<file path="config.mk">
export PLATFORM = asap7
export DESIGN_NAME = counter_bank_arbiter_flat
export DESIGN_NICKNAME = d
export VERILOG_FILES = /design/src/rtl/counter_bank_arbiter_pkg.sv /design/src/rtl/counter_bank_arbiter_if.sv /design/src/rtl/counter_bank_arbiter_rr_pick4.sv /design/src/rtl/counter_bank_arbiter.sv /design/src/flat_wrapper.sv
export SDC_FILE = /design/constraint.sdc
export NUM_CORES = 1
export LEC_CHECK = 0
export ABC_AREA = 0
export BUFFER_PORTS_ARGS = -buffer_cell BUFx2_ASAP7_75t_R
export CELL_PAD_IN_SITES_DETAIL_PLACEMENT = 0
export CELL_PAD_IN_SITES_GLOBAL_PLACEMENT = 2
export CORE_MARGIN = 2
export CORE_UTILIZATION = 37
export CORNER = BC
export DETAILED_ROUTE_END_ITERATION = 8
export MAX_ROUTING_LAYER = M5
export PLACE_DENSITY_LB_ADDON = 0.25
export SLEW_MARGIN = 20
export SYNTH_ARGS = -nofsm -noshare
export SYNTH_HDL_FRONTEND = slang
export SYNTH_SLANG_ARGS = --single-unit
</file>
<file path="constraint.sdc">
# times in ps, capacitances in fF
create_clock -name clk -period 210 [get_ports clk]
set_input_delay 63 -clock clk [delete_from_list [all_inputs] [get_ports clk]]
set_output_delay 63 -clock clk [all_outputs]
set_load 10 [all_outputs]
</file>
<file path="src/rtl/counter_bank_arbiter_pkg.sv">
// Shared types and sizes for the counter-bank arbiter slice.
// Package counter_bank_pkg: FSM state encoding and requester/select widths.
package counter_bank_pkg;

  localparam int NUM_REQ = 4;
  localparam int SEL_W   = 2;

  typedef enum logic [1:0] {
    IDLE  = 2'd0,
    SETUP = 2'd1,
    RUN   = 2'd2
  } state_t;

endpackage

</file>
<file path="src/rtl/counter_bank_arbiter_if.sv">
// Requester/bank-side bus of the counter-bank arbiter.
// master = requester logic (drives req/dir), slave = arbiter.
interface counter_bank_arbiter_if;
  import counter_bank_pkg::*;

  logic [NUM_REQ-1:0] req;
  logic [NUM_REQ-1:0] dir;
  logic [NUM_REQ-1:0] gnt;
  logic [SEL_W-1:0]   sel;
  logic               up_down;
  logic               cnt_en;
  logic               busy;

  modport master (
    output req, dir,
    input  gnt, sel, up_down, cnt_en, busy
  );

  modport slave (
    input  req, dir,
    output gnt, sel, up_down, cnt_en, busy
  );

endinterface

</file>
<file path="src/rtl/counter_bank_arbiter_rr_pick4.sv">
// Combinational round-robin picker: first requester at or after ptr, wrapping mod 4.
module rr_pick4
  import counter_bank_pkg::*;
(
  input  logic [NUM_REQ-1:0] req,
  input  logic [SEL_W-1:0]   ptr,
  output logic [SEL_W-1:0]   winner,
  output logic               valid
);

  logic [SEL_W-1:0] idx;

  // Scan from the farthest slot back to ptr so the nearest active request wins.
  always_comb begin
    winner = ptr;
    valid  = 1'b0;
    idx    = ptr;
    for (int k = NUM_REQ - 1; k >= 0; k--) begin
      idx = ptr + SEL_W'(k);
      if (req[idx]) begin
        winner = idx;
        valid  = 1'b1;
      end
    end
  end

endmodule

</file>
<file path="src/rtl/counter_bank_arbiter.sv">
// Round-robin arbiter sharing the 4-counter bank: IDLE -> SETUP -> RUN for TENURE cycles.
// Define ARB_EARLY_RELEASE_EN to end a tenure as soon as the granted req drops.
module counter_bank_arbiter
  import counter_bank_pkg::*;
#(
  parameter int TENURE   = 16,
  parameter int PTR_INIT = 0
) (
  input logic                    clk,
  input logic                    rst_n,
  counter_bank_arbiter_if.slave  bus
);

  localparam int                TCNT_W    = $clog2(TENURE + 1);
  localparam logic [TCNT_W-1:0] TCNT_LAST = TCNT_W'(TENURE - 1);

  state_t              state, state_nxt;
  logic [SEL_W-1:0]    ptr, ptr_nxt;
  logic [TCNT_W-1:0]   tcnt, tcnt_nxt;
  logic [NUM_REQ-1:0]  gnt_q, gnt_nxt;
  logic [SEL_W-1:0]    sel_q, sel_nxt;
  logic                up_down_q, up_down_nxt;
  logic                cnt_en_q, cnt_en_nxt;
  logic                busy_q, busy_nxt;
  logic [SEL_W-1:0]    win;
  logic                win_valid;
  logic                early_drop;
  logic                end_tenure;

  rr_pick4 u_pick (
    .req    (bus.req),
    .ptr    (ptr),
    .winner (win),
    .valid  (win_valid)
  );

`ifdef ARB_EARLY_RELEASE_EN
  assign early_drop = ~bus.req[sel_q];
`else
  assign early_drop = 1'b0;
`endif

  always_comb begin
    state_nxt   = state;
    ptr_nxt     = ptr;
    tcnt_nxt    = tcnt;
    gnt_nxt     = gnt_q;
    sel_nxt     = sel_q;
    up_down_nxt = up_down_q;
    cnt_en_nxt  = cnt_en_q;
    busy_nxt    = busy_q;
    end_tenure  = 1'b0;

    case (state)
      IDLE: begin
        if (win_valid) begin
          state_nxt   = SETUP;
          gnt_nxt     = NUM_REQ'(1) << win;
          sel_nxt     = win;
          up_down_nxt = bus.dir[win];
          busy_nxt    = 1'b1;
        end
      end
      SETUP: begin
        if (early_drop) begin
          end_tenure = 1'b1;
        end else begin
          state_nxt  = RUN;
          cnt_en_nxt = 1'b1;
          tcnt_nxt   = '0;
        end
      end
      RUN: begin
        if (early_drop || (tcnt == TCNT_LAST)) begin
          end_tenure = 1'b1;
        end else begin
          tcnt_nxt = tcnt + TCNT_W'(1);
        end
      end
      default: state_nxt = IDLE;
    endcase

    // Leaving a tenure returns every output to its idle value and hands priority onward.
    if (end_tenure) begin
      state_nxt   = IDLE;
      ptr_nxt     = sel_q + SEL_W'(1);
      tcnt_nxt    = '0;
      gnt_nxt     = '0;
      sel_nxt     = '0;
      up_down_nxt = 1'b0;
      cnt_en_nxt  = 1'b0;
      busy_nxt    = 1'b0;
    end
  end

  always_ff @(posedge clk or negedge rst_n) begin
    if (!rst_n) begin
      state     <= IDLE;
      ptr       <= SEL_W'(PTR_INIT);
      tcnt      <= '0;
      gnt_q     <= '0;
      sel_q     <= '0;
      up_down_q <= 1'b0;
      cnt_en_q  <= 1'b0;
      busy_q    <= 1'b0;
    end else begin
      state     <= state_nxt;
      ptr       <= ptr_nxt;
      tcnt      <= tcnt_nxt;
      gnt_q     <= gnt_nxt;
      sel_q     <= sel_nxt;
      up_down_q <= up_down_nxt;
      cnt_en_q  <= cnt_en_nxt;
      busy_q    <= busy_nxt;
    end
  end

  assign bus.gnt     = gnt_q;
  assign bus.sel     = sel_q;
  assign bus.up_down = up_down_q;
  assign bus.cnt_en  = cnt_en_q;
  assign bus.busy    = busy_q;

endmodule

</file>
<file path="src/flat_wrapper.sv">
// flat-port wrapper written by rule: the top's interface ports become plain ports
module counter_bank_arbiter_flat import counter_bank_pkg::*;
#(
  parameter int TENURE   = 16,
  parameter int PTR_INIT = 0
)
  (clk, rst_n, bus_req, bus_dir, bus_gnt, bus_sel, bus_up_down, bus_cnt_en, bus_busy);
  counter_bank_arbiter_if bus_i ();
  input logic clk;
  input logic rst_n;
  input wire logic [$bits(bus_i.req)-1:0] bus_req;
  input wire logic [$bits(bus_i.dir)-1:0] bus_dir;
  output wire logic [$bits(bus_i.gnt)-1:0] bus_gnt;
  output wire logic [$bits(bus_i.sel)-1:0] bus_sel;
  output wire logic [$bits(bus_i.up_down)-1:0] bus_up_down;
  output wire logic [$bits(bus_i.cnt_en)-1:0] bus_cnt_en;
  output wire logic [$bits(bus_i.busy)-1:0] bus_busy;
  assign bus_i.req = bus_req;
  assign bus_i.dir = bus_dir;
  assign bus_gnt = bus_i.gnt;
  assign bus_sel = bus_i.sel;
  assign bus_up_down = bus_i.up_down;
  assign bus_cnt_en = bus_i.cnt_en;
  assign bus_busy = bus_i.busy;
  counter_bank_arbiter #(.TENURE(TENURE), .PTR_INIT(PTR_INIT)) u_core (.clk(clk), .rst_n(rst_n), .bus(bus_i));
endmodule
</file>
### Word-level counts from Yosys, hierarchy flattened

Cells that the tools add are included.

| cells by class | value |
|---|---|
| add/sub/neg operators | 5 |
| order comparisons | 5 |
| equality and inequality tests | 6 |
| shift-type cells | 1 |
| multiplexer cells | 40 |
| reductions and logical operators | 8 |

Operators with widths:

| operator | number |
|---|---|
| $mux W1 | 19 |
| $mux W2 | 9 |
| $lt A2 B3 Y1 const B | 5 |
| $mux W4 | 3 |
| $bmux W1 S2 | 5 |
| $mux W5 | 2 |
| $pmux W5 S2 | 1 |
| $ne A3 B2 Y1 const B | 2 |
| $pmux W2 S3 | 1 |
| $reduce_and A2 Y1 | 3 |
| $reduce_bool A2 Y1 | 3 |
| $add A5 B1 Y5 const B | 1 |
| $eq A5 B4 Y1 const B | 1 |
| $add A2 B1 Y2 const B | 2 |
| $add A2 B2 Y2 const B | 2 |
| $shl A1 B2 Y4 const A | 1 |
| $reduce_bool A3 Y1 | 1 |
| $eq A2 B1 Y1 const B | 1 |
| $eq A2 B2 Y1 const B | 1 |
| $logic_not A2 Y1 | 1 |
| $ne A2 B1 Y1 const B | 1 |

| word-level totals | value |
|---|---|
| bits in registers | 18 |
| logic and storage cells | 73 |

### Depth between registers and ports, before layout

Gate-level depths: netlist of the first run.

| logic depth | value |
|---|---|
| depth in word-level cells | 12 |
| mapped depth | 7 |
| mapped depth without buffers | 6 |

### Cells and area by module

A second synthesis of the first run with hierarchy kept.

| second synthesis, totals | value |
|---|---|
| cells, all modules | 110 |
| area total of the unflattened synthesis | 15.542 um2 |

Modules (own cells, without submodules):

| module | instances | cells an instance | area each (um2) | seq. area each (um2) |
|---|---|---|---|---|
| counter_bank_arbiter | 1 | 92 | 13.705 | 6.823 |
| rr_pick4 | 1 | 18 | 1.837 | 0.000 |

### Worst setup path after synthesis of the first run

OpenSTA, ideal clock, no wires.

| timing | value |
|---|---|
| path kind | input -> register |
| start | input port bus_req[2] |
| end | register u_core.up_down_q (netlist: u_core.bus.up_down) |
| setup time | 5.2 ps |
| data arrival time | 197.1 ps |
| setup slack | 7.7 ps |
| cell stages on the path | 6 |
| path buffers | 0 |
| cell sequence | OR2x2 > AO32x1 > AO221x2 > AO221x1 > OA211x2 > OA21x2 |

| on the way | value |
|---|---|
| word-level cells in the longest chain between the ends | 11 |
| elaborated cells between the ends (all ways) | 23 |
| those cells by class | 21 x mux; 2 x reduce/logical |

Ends and longest elaborated chain:

| element | line | text |
|---|---|---|
| from (decl) | flat_wrapper.sv:11 | `input wire logic [$bits(bus_i.req)-1:0] bus_req;` |
| $bmux W1 S2 | counter_bank_arbiter_rr_pick4.sv:20 | `if (req[idx]) begin` |
| $mux W1 (not written as such) | counter_bank_arbiter_rr_pick4.sv:20 |  |
| $mux W2 (4 in a row) | counter_bank_arbiter_rr_pick4.sv:20 |  |
| $bmux W1 S2 | counter_bank_arbiter.sv:60 | `up_down_nxt = bus.dir[win];` |
| $mux W1 (not written as such) | counter_bank_arbiter.sv:60 |  |
| $mux W1 | counter_bank_arbiter.sv:56 | `if (win_valid) begin` |
| $mux W1 | counter_bank_arbiter.sv:54 | `case (state)` |
| $mux W1 | counter_bank_arbiter.sv:84 | `if (end_tenure) begin` |
| to (signal assigned) | counter_bank_arbiter.sv:112 | `up_down_q <= up_down_nxt;` |
| to (decl) | counter_bank_arbiter.sv:22 | `logic up_down_q, up_down_nxt;` |

Parallel ways exist; a longest one is shown, timed or not. The select of a mux whose other input is x is not followed.
A chain may end at the register's enable or synchronous reset.

### Worst setup path after layout of the first run

| timing | value |
|---|---|
| start | register u_core.ptr[1] |
| end | register u_core.up_down_q (netlist: u_core.bus.up_down) |

| on the way | value |
|---|---|
| word-level cells in the longest chain between the ends | 12 |
| elaborated cells between the ends (all ways) | 26 |
| those cells by class | 3 x add/sub; 21 x mux; 2 x reduce/logical |

Ends and longest elaborated chain:

| element | line | text |
|---|---|---|
| from (decl) | counter_bank_arbiter.sv:18 | `logic [SEL_W-1:0] ptr, ptr_nxt;` |
| from (signal assigned) | counter_bank_arbiter.sv:99 | `ptr <= SEL_W'(PTR_INIT);` |
| from (signal assigned) | counter_bank_arbiter.sv:108 | `ptr <= ptr_nxt;` |
| $add A2 B2 Y2 | counter_bank_arbiter_rr_pick4.sv:19 | `idx = ptr + SEL_W'(k);` |
| $bmux W1 S2 | counter_bank_arbiter_rr_pick4.sv:20 |  |
| $mux W1 (not written as such) | counter_bank_arbiter_rr_pick4.sv:20 |  |
| $mux W2 (4 in a row) | counter_bank_arbiter_rr_pick4.sv:20 |  |
| $bmux W1 S2 | counter_bank_arbiter.sv:60 |  |
| $mux W1 (not written as such) | counter_bank_arbiter.sv:60 |  |
| $mux W1 | counter_bank_arbiter.sv:56 |  |
| $mux W1 | counter_bank_arbiter.sv:54 |  |
| $mux W1 | counter_bank_arbiter.sv:84 |  |

Parallel ways exist; a longest one is shown, timed or not. The select of a mux whose other input is x is not followed.

==> impl_metrics.tcl, run 1 <==
set metrics [dict create \
    status "finished clean" \
    grt_pass1_vias 1071 \
    syn_area_um2 15.1 \
    overflow 0 \
    drive_gt1_share_pct 37.0 \
    cts.sinks 18 \
    drtIter0Drc 19 \
    synth_top_area_share_pct 45.0 \
    critPathMaxFanout 5 \
    grt_max_degree 19 \
    hpwlAfterDp_um 252 \
    critPathTopFamily "compound AO/OA/AOI/OAI gates" \
    finalSetupViolations 0 \
    clock_skew_ps 2.87 \
    cts-buffers-inserted 3 \
    placementRows 23 \
    seq_area_frac_synth_pct 45.0 \
    cts_resized 0 \
    p_leak_nw 9.80 \
    grtUsageTotal_pct 4.44 \
    period_needed_ps 194 \
    critPathKind "flop to flop" \
    end_kind "flop" \
    powerDensity_mw_per_mm2 33500 \
    critPathBufInv 1 \
    worstSetupStartpointType "flop" \
    layout_commonest_cell "BUFx2" \
    via_per_inst 5.62 \
    worst_slack_ps 16.0 \
    clkTransAtPathRegs_ps 24 \
    crit_chain "INVx1 -> AO32x1 -> AO221x2 -> AO221x1 -> OA211x2 -> OA21x2" \
    cts.path.max_buffers 2 \
    synth.area.top_cells "DFFASRHQNx1 45%, INVx1 5.8%, OA21x2 5.4%" \
    hold_path_class "primary input to async pin" \
    layout_common_cells "21 x BUFx2, 20 x INVx1, 18 x DFFASRHQNx1, 18 x TIEHIx1, 16 x BUFx3" \
    ir_drop_mv 7.43 \
    synth_top_area_cell "DFFASRHQNx1" \
    core_um2 39.2 \
    post_synth_num_cell_types 27 \
    drcViolationCount 0 \
    drv_cap 0 \
    synth_cells 111 \
    die_w_um 10.4 \
    area_growth_pct 32.6 \
    wirelength_um 306 \
    drt_pass1_iterations 3 \
    synth_area_per_cell_um2 0.136 \
    portBuffers 18 \
    antenna_cells 0 \
    crit_required_ps 242 \
    arrival_ps 226 \
    vias 1168 \
    slew_headroom_pct 80.6 \
    die-area_um2 108 \
    fin_hold_ws_ps 32.5 \
    finalMaxSlewViolations 0 \
    synth_warnings 1 \
    cts_root_buffer "BUFx2" \
    worst_pin_slew_ps 62.2 \
    cpPeakStageDelay_ps 56 \
    fmax_ghz 5.15 \
    postCtsHoldBufs 0 \
    dp_slack_ps -6.28 \
    grt_first_pass_wirelength_um 482 \
    start_util_pct 38.6 \
    cts_tree "built" \
    ys_ff_latch 18 \
    pin_count 19 \
    hold_viol_final 0 \
    nFillCells 216 \
    ant_nets 0 \
    cts_setup_buffers 0 \
    cts_max_level 1 \
    die_y_um 10.4 \
    layout.nets 173 \
    crit_slowest_cell "DFFASRHQNx1" \
    clk_latency_ps 34 \
    rsz0062_at_grt "no" \
    wire_per_inst_um 1.47 \
    gp_congestion 0.522 \
    period_share_pct 92.4 \
]
final timing paths:
kind                                        startpoint                        endpoint  slack [ps]  cells after the start
max in group asynchronous                        rst_n       u_core.ptr[0]$_DFFE_PN0P_         164                      1
hold / removal                                   rst_n      u_core.tcnt[4]$_DFFE_PN0P_          33                      1
setup reg to reg             u_core.ptr[1]$_DFFE_PN0P_  u_core.bus.up_down$_DFFE_PN0P_          16                      6
setup / recovery             u_core.ptr[1]$_DFFE_PN0P_  u_core.bus.up_down$_DFFE_PN0P_          16                      6
min in group clk           u_core.bus.busy$_DFFE_PN0P_     u_core.bus.busy$_DFFE_PN0P_          48                      2
hold reg to reg            u_core.bus.busy$_DFFE_PN0P_     u_core.bus.busy$_DFFE_PN0P_          48                      2
layout make-up:
type                            instances  area (µm²)  share of cell area (%)
Multi-Input combinational cell         66        6.87                    34.2
Tap cell                               46        1.34                    6.68
Clock buffer                            4       0.394                    1.96
Inverter                               20       0.875                    4.35
Timing Repair Buffer                   36        3.00                    14.9
Tie cell                               18       0.787                    3.92
Sequential cell                        18        6.82                    34.0
cell families (layout without fill, tap and decap cells):
logic type	Yosys count	in the layout	synth area share (%)
compound gates	34	34	24.9
simple gates	29	29	17.2
other cells	1	18	0.289
flops	18	18	45.0
xor+xnor	3	3	3.18
buf+inv	26	60	9.34
sequential cells by signal (all words and copies together) (netlist names):
name and flops:
u_core.bus.gnt 4, u_core.bus.busy 1, u_core.ptr 2, u_core.state 2, u_core.bus.sel 2, u_core.bus.up_down 1
u_core.tcnt 5, u_core.bus.cnt_en 1
where the power goes:
group	switching, mW	internal (mW)
logic	0.222	0.168
registers	0.0326	0.169
clock network	0.0414	0.0407
routing by layer:
layer / routed length [µm] / GRT usage, %
M7: 0 / -
M6: 0 / -
M5: 14 / 1.47
M4: 24 / 1.47
M3: 143 / 6.36
M2: 124 / 7.38
synthesized netlist by cell type (all sizes together):
cell type and n:
OAI21 1, BUF 6, AO21 8, AND2 3
AO32 5, AND3 4, OR4 2, NOR2 8
DFFASRHQN 18, AO221 2, XOR2 3, AO22 2
OA211 3, AOI21 3, OA21 8, OR3 5
TIEHI 1, AOI22 1, OR5 1, INV 20
OAI22 1, NAND2 5, OR2 1
through the flow:
step	instances	TNS (ps)	area, µm²	power, mW	utilization [%]
final	208	0	20.1	0.674	51.2
after detailed placement	204	-6.28	19.7	0.599	50.2
after global placement	204	-5.41	19.7	0.594	50.2
after floorplan	128	0	15.9	0.514	-
after CTS	208	0	20.1	0.681	51.2
after global routing	208	0	20.1	0.699	51.2
(Power assumes the default switching activity.)
==> run 2: changes to the inputs <==
==> constraint.sdc (replaced) <==
# times in ps, capacitances in fF
create_clock -name clk -period 210 [get_ports clk]
set_input_delay 10.5 -clock clk [delete_from_list [all_inputs] [get_ports clk]]
set_output_delay 10.5 -clock clk [all_outputs]
set_load 10 [all_outputs]
==> impl_metrics.tcl, run 2 (synthesis results as in run 1) <==
set metrics [dict create \
    clock_skew_ps 2.26 \
    area_growth_pct 26.8 \
    power_frac_comb_pct 56.9 \
    cts_setup_buffers 0 \
    overflow 0 \
    drt_pass1_iterations 3 \
    wirelength_um 293 \
    m3_length_um 130 \
    grt_first_pass_wirelength_um 488 \
    postCtsHoldBufs 2 \
    start_util_pct 38.6 \
    largest_register_ffs 5 \
    end_kind "flop" \
    worst_pin_slew_ps 62.0 \
    critPathMaxFanout 6 \
    cts-buffers-inserted 3 \
    rsz0062_at_grt "no" \
    finalMaxSlewViolations 0 \
    critPathKind "flop to flop" \
    hold_path_class "primary input to async pin" \
    clkTransAtPathRegs_ps 23 \
    slew_headroom_pct 80.6 \
    cts.path.max_buffers 2 \
    arrival_ps 232 \
    powerDensity_mw_per_mm2 34200 \
    cts.sinks 18 \
    p_int_mw 0.365 \
    die_w_um 10.4 \
    finalSetupViolations 0 \
    grt_max_degree 19 \
    drcViolationCount 0 \
    hold_viol_final 0 \
    placementRows 23 \
    hpwlAfterDp_um 234 \
    wire_per_inst_um 1.47 \
    gp_congestion 0.529 \
    crit_slowest_cell "DFFASRHQNx1" \
    layout.nets 164 \
    cpPeakStageDelay_ps 54 \
    p_leak_nw 8.93 \
    status "finished clean" \
    cts_resized 0 \
    antenna_cells 0 \
    layout_common_cells "23 x BUFx2, 20 x INVx1, 18 x DFFASRHQNx1, 18 x TIEHIx1" \
    via_per_inst 5.53 \
    drv_cap 0 \
    p_sw_mw 0.293 \
    setup_tns_ps 0 \
    p_total_mw 0.657 \
    layout_commonest_cell "BUFx2" \
    wl_m4_um 20 \
    drtIter0Drc 49 \
    startpoint "u_core.ptr[1]$_DFFE_PN0P_" \
    reg2reg_from "u_core.ptr[1]$_DFFE_PN0P_" \
    crit_chain "INVx1 -> AO32x1 -> AO221x2 -> AO221x1 -> OA211x2 -> OA21x2" \
    crit_required_ps 242 \
    period_needed_ps 199 \
    ant_nets 0 \
    die_y_um 10.4 \
    fmax_ghz 5.02 \
    grtUsageTotal_pct 4.43 \
    p_clk_share_pct 12.3 \
    vias 1100 \
    pin_count 19 \
    switching_share_pct 44.5 \
    regMostFlops "u_core.tcnt" \
    seqPwrFrac_pct 30.7 \
    cts_max_level 1 \
    portBuffers 18 \
    drive_gt1_share_pct 33.3 \
    die-area_um2 108 \
    grt_pass1_vias 1057 \
    period_share_pct 94.9 \
    nFillCells 226 \
    cts_tree "built" \
    core_um2 39.2 \
    worstSetupStartpointType "flop" \
    ir_drop_mv 7.37 \
    cts_root_buffer "BUFx2" \
    wl_m2_um 126 \
    clk_latency_ps 33 \
]
[run 2: cell types whose count changed in the layout (fill, tap and decap cells not counted)]
| cell | change |
|---|---|
| BUFx2 | +2 |
| BUFx3 | -10 |
| BUFx6f | -1 |
[run 2: metrics by stage]
stage	std cells	utilization, %	instance area (µm²)	hold WS [ps]	worst slack, ps
2_1_floorplan	128	-	15.9	-6.40	19.7
6_report	199	49.0	19.2	4.66	10.7
3_3_place_gp	193	47.6	18.7	19.3	15.3
3_5_place_dp	193	47.6	18.7	19.3	12.5
4_1_cts	199	49.0	19.2	4.36	11.1
5_1_grt	199	49.0	19.2	3.69	5.32
[run 2: worst max-delay path, delay by kind of cell, from the launching register on]
family	cells	cell delay, ps
compound gates	5	125
flops	1	54
buf+inv	1	19
[run 2: layout make-up]
| type | count | area, µm² | share of cell area [%] |
|---|---|---|---|
| Clock buffer | 4 | 0.394 | 2.05 |
| Inverter | 20 | 0.875 | 4.55 |
| Multi-Input combinational cell | 66 | 6.87 | 35.7 |
| Sequential cell | 18 | 6.82 | 35.5 |
| Tap cell | 46 | 1.34 | 6.98 |
| Tie cell | 18 | 0.787 | 4.10 |
| Timing Repair Buffer | 27 | 2.13 | 11.1 |
[run 2: final timing paths]
path	endpoint	slack, ps	depth (start not counted)
worst max-delay path	u_core.bus.up_down$_DFFE_PN0P_	11	6
worst min-delay path	u_core.bus.cnt_en$_DFFE_PN0P_	5	3
worst max register to register	u_core.bus.up_down$_DFFE_PN0P_	11	6
worst min register to register	u_core.bus.busy$_DFFE_PN0P_	48	2
max in group asynchronous	u_core.ptr[1]$_DFFE_PN0P_	192	3
min in group clk	u_core.bus.up_down$_DFFE_PN0P_	25	4
[run 2: per-layer routing]
layer / global-route usage (%) / vias up / part of all wire (%)
M3: 5.89 / 44 / 44
M7: - / - / 0
M5: 1.62 / 0 / 5.5
M6: - / 0 / 0
M1: - / 442 / -
M4: 1.50 / 14 / 6.8
M2: 7.74 / 600 / 43
[run 2: power groups by stage]
stage,Sequential [mW],Clock [mW],Combinational (mW)
3_3_place_gp,0.206,0,0.373
5_1_grt,0.205,0.0871,0.393
2_1_floorplan,0.205,0,0.310
4_1_cts,0.203,0.0837,0.377
6_report,0.202,0.0811,0.374
3_5_place_dp,0.206,0,0.375
==> run 3: changes to the inputs <==
- GPL_TIMING_DRIVEN: unset -> 0
==> impl_metrics.tcl, run 3 (synthesis results as in run 1) <==
set metrics [dict create \
    status "finished clean" \
    start_util_pct 38.6 \
    vias 1115 \
    layout.nets 165 \
    m3_length_um 129 \
    finalSetupViolations 0 \
    ir_drop_mv 6.17 \
    end_kind "flop" \
    drv_cap 0 \
    largest_register_ffs 5 \
    crit_required_ps 242 \
    worstSetupStartpointType "flop" \
    critPathKind "flop to flop" \
    finalMaxSlewViolations 0 \
    pin_count 19 \
    hold_viol_final 0 \
    wirelength_um 291 \
    gp_congestion 0.524 \
    core_um2 39.2 \
    cts_tree "built" \
    cts_max_level 1 \
    wl_m2_um 127 \
    powerDensity_mw_per_mm2 32800 \
    drt_pass1_iterations 3 \
    hpwlAfterDp_um 230 \
    die_y_um 10.4 \
    layout_commonest_cell "BUFx2" \
    overflow 0 \
    drcViolationCount 0 \
    die_w_um 10.4 \
    wl_m4_um 18 \
    arrival_ps 235 \
    setup_tns_ps 0 \
    grt_pass1_vias 1065 \
    period_needed_ps 203 \
    cts.sinks 18 \
    cts-buffers-inserted 3 \
    wire_per_inst_um 1.46 \
    cts.path.max_buffers 2 \
    layout_common_cells "26 x BUFx2, 20 x INVx1, 18 x DFFASRHQNx1, 18 x TIEHIx1" \
    portBuffers 18 \
    hold_path_class "primary input to async pin" \
    fmax_ghz 4.92 \
    die-area_um2 108 \
    area_growth_pct 26.4 \
    period_share_pct 96.7 \
    clock_skew_ps 2.24 \
    rsz0062_at_grt "no" \
    p_total_mw 0.628 \
    clk_latency_ps 33 \
    antenna_cells 0 \
    via_per_inst 5.60 \
    grtUsageTotal_pct 4.48 \
    drive_gt1_share_pct 33.3 \
    p_leak_nw 8.97 \
    postLayoutCoreUtil_pct 48.8 \
    critPathMaxFanout 6 \
    slew_headroom_pct 82.2 \
    regMostFlops "u_core.tcnt" \
    placementRows 23 \
    ant_nets 0 \
    drtIter0Drc 37 \
    grt_first_pass_wirelength_um 486 \
    clkTransAtPathRegs_ps 21 \
    worst_pin_slew_ps 56.9 \
    cts_root_buffer "BUFx2" \
    grt_max_degree 19 \
]
run 3: layout make-up:
type	count	area, µm²
fill	234	20.1
multi-input combinational	66	6.87
sequential	18	6.82
timing repair buffer	22	1.63
tap	46	1.34
inverter	20	0.875
tie	18	0.787
buffer	6	0.598
clock buffer	3	0.219
run 3: what timing repair did:
item	in CTS	in global routing
endpoints found under the hold margin	18	0
setup buffers	0	2
setup endpoints to repair	0	3
hold buffers	2	0
resized for setup	0	1
run 3: power breakdown:
group,internal [mW],switching (mW),total [mW]
registers,0.169,0.0358,0.205
clock network,0.0196,0.0376,0.0572
logic,0.152,0.214,0.366
total,0.341,0.288,0.628
run 3: worst max-delay path, stage by stage (launching register included):
cell and delay [ps]:
DFFASRHQNx1 55, INVx1 20, AO32x1 27, AO221x2 33, AO221x1 23, OA211x2 25
OA21x2 17
run 3: metrics by stage:
step,setup slack [ps],hold WS [ps],instance area [µm²],instances
detailed placement,6.87,19.1,18.5,192
floorplan,19.7,-6.40,15.9,128
CTS,1.99,4.94,18.9,197
global route,1.03,3.52,19.1,199
global placement,7.13,19.0,18.5,192
finish,6.89,4.82,19.1,199
run 3: path summary, 6_finish.rpt:
check / start / endpoint / slack (ps) / cells after the start
worst max-delay path: u_core.ptr[1]$_DFFE_PN0P_ / u_core.bus.up_down$_DFFE_PN0P_ / 7 / 6
worst min register to register: u_core.bus.busy$_DFFE_PN0P_ / u_core.bus.busy$_DFFE_PN0P_ / 48 / 2
worst max register to register: u_core.ptr[1]$_DFFE_PN0P_ / u_core.bus.up_down$_DFFE_PN0P_ / 7 / 6
min in group clk: bus_req[3] / u_core.bus.gnt[1]$_DFFE_PN0P_ / 24 / 4
max in group asynchronous: rst_n / u_core.bus.sel[0]$_DFFE_PN0P_ / 193 / 3
worst min-delay path: rst_n / u_core.bus.cnt_en$_DFFE_PN0P_ / 5 / 3
run 3: layer usage:
metal / track usage [%] / share of wire, %
M2: 8.00 / 44
M3: 5.91 / 44
M4: 1.32 / 6.2
M5: 1.70 / 5.2
M6: - / 0
M7: - / 0
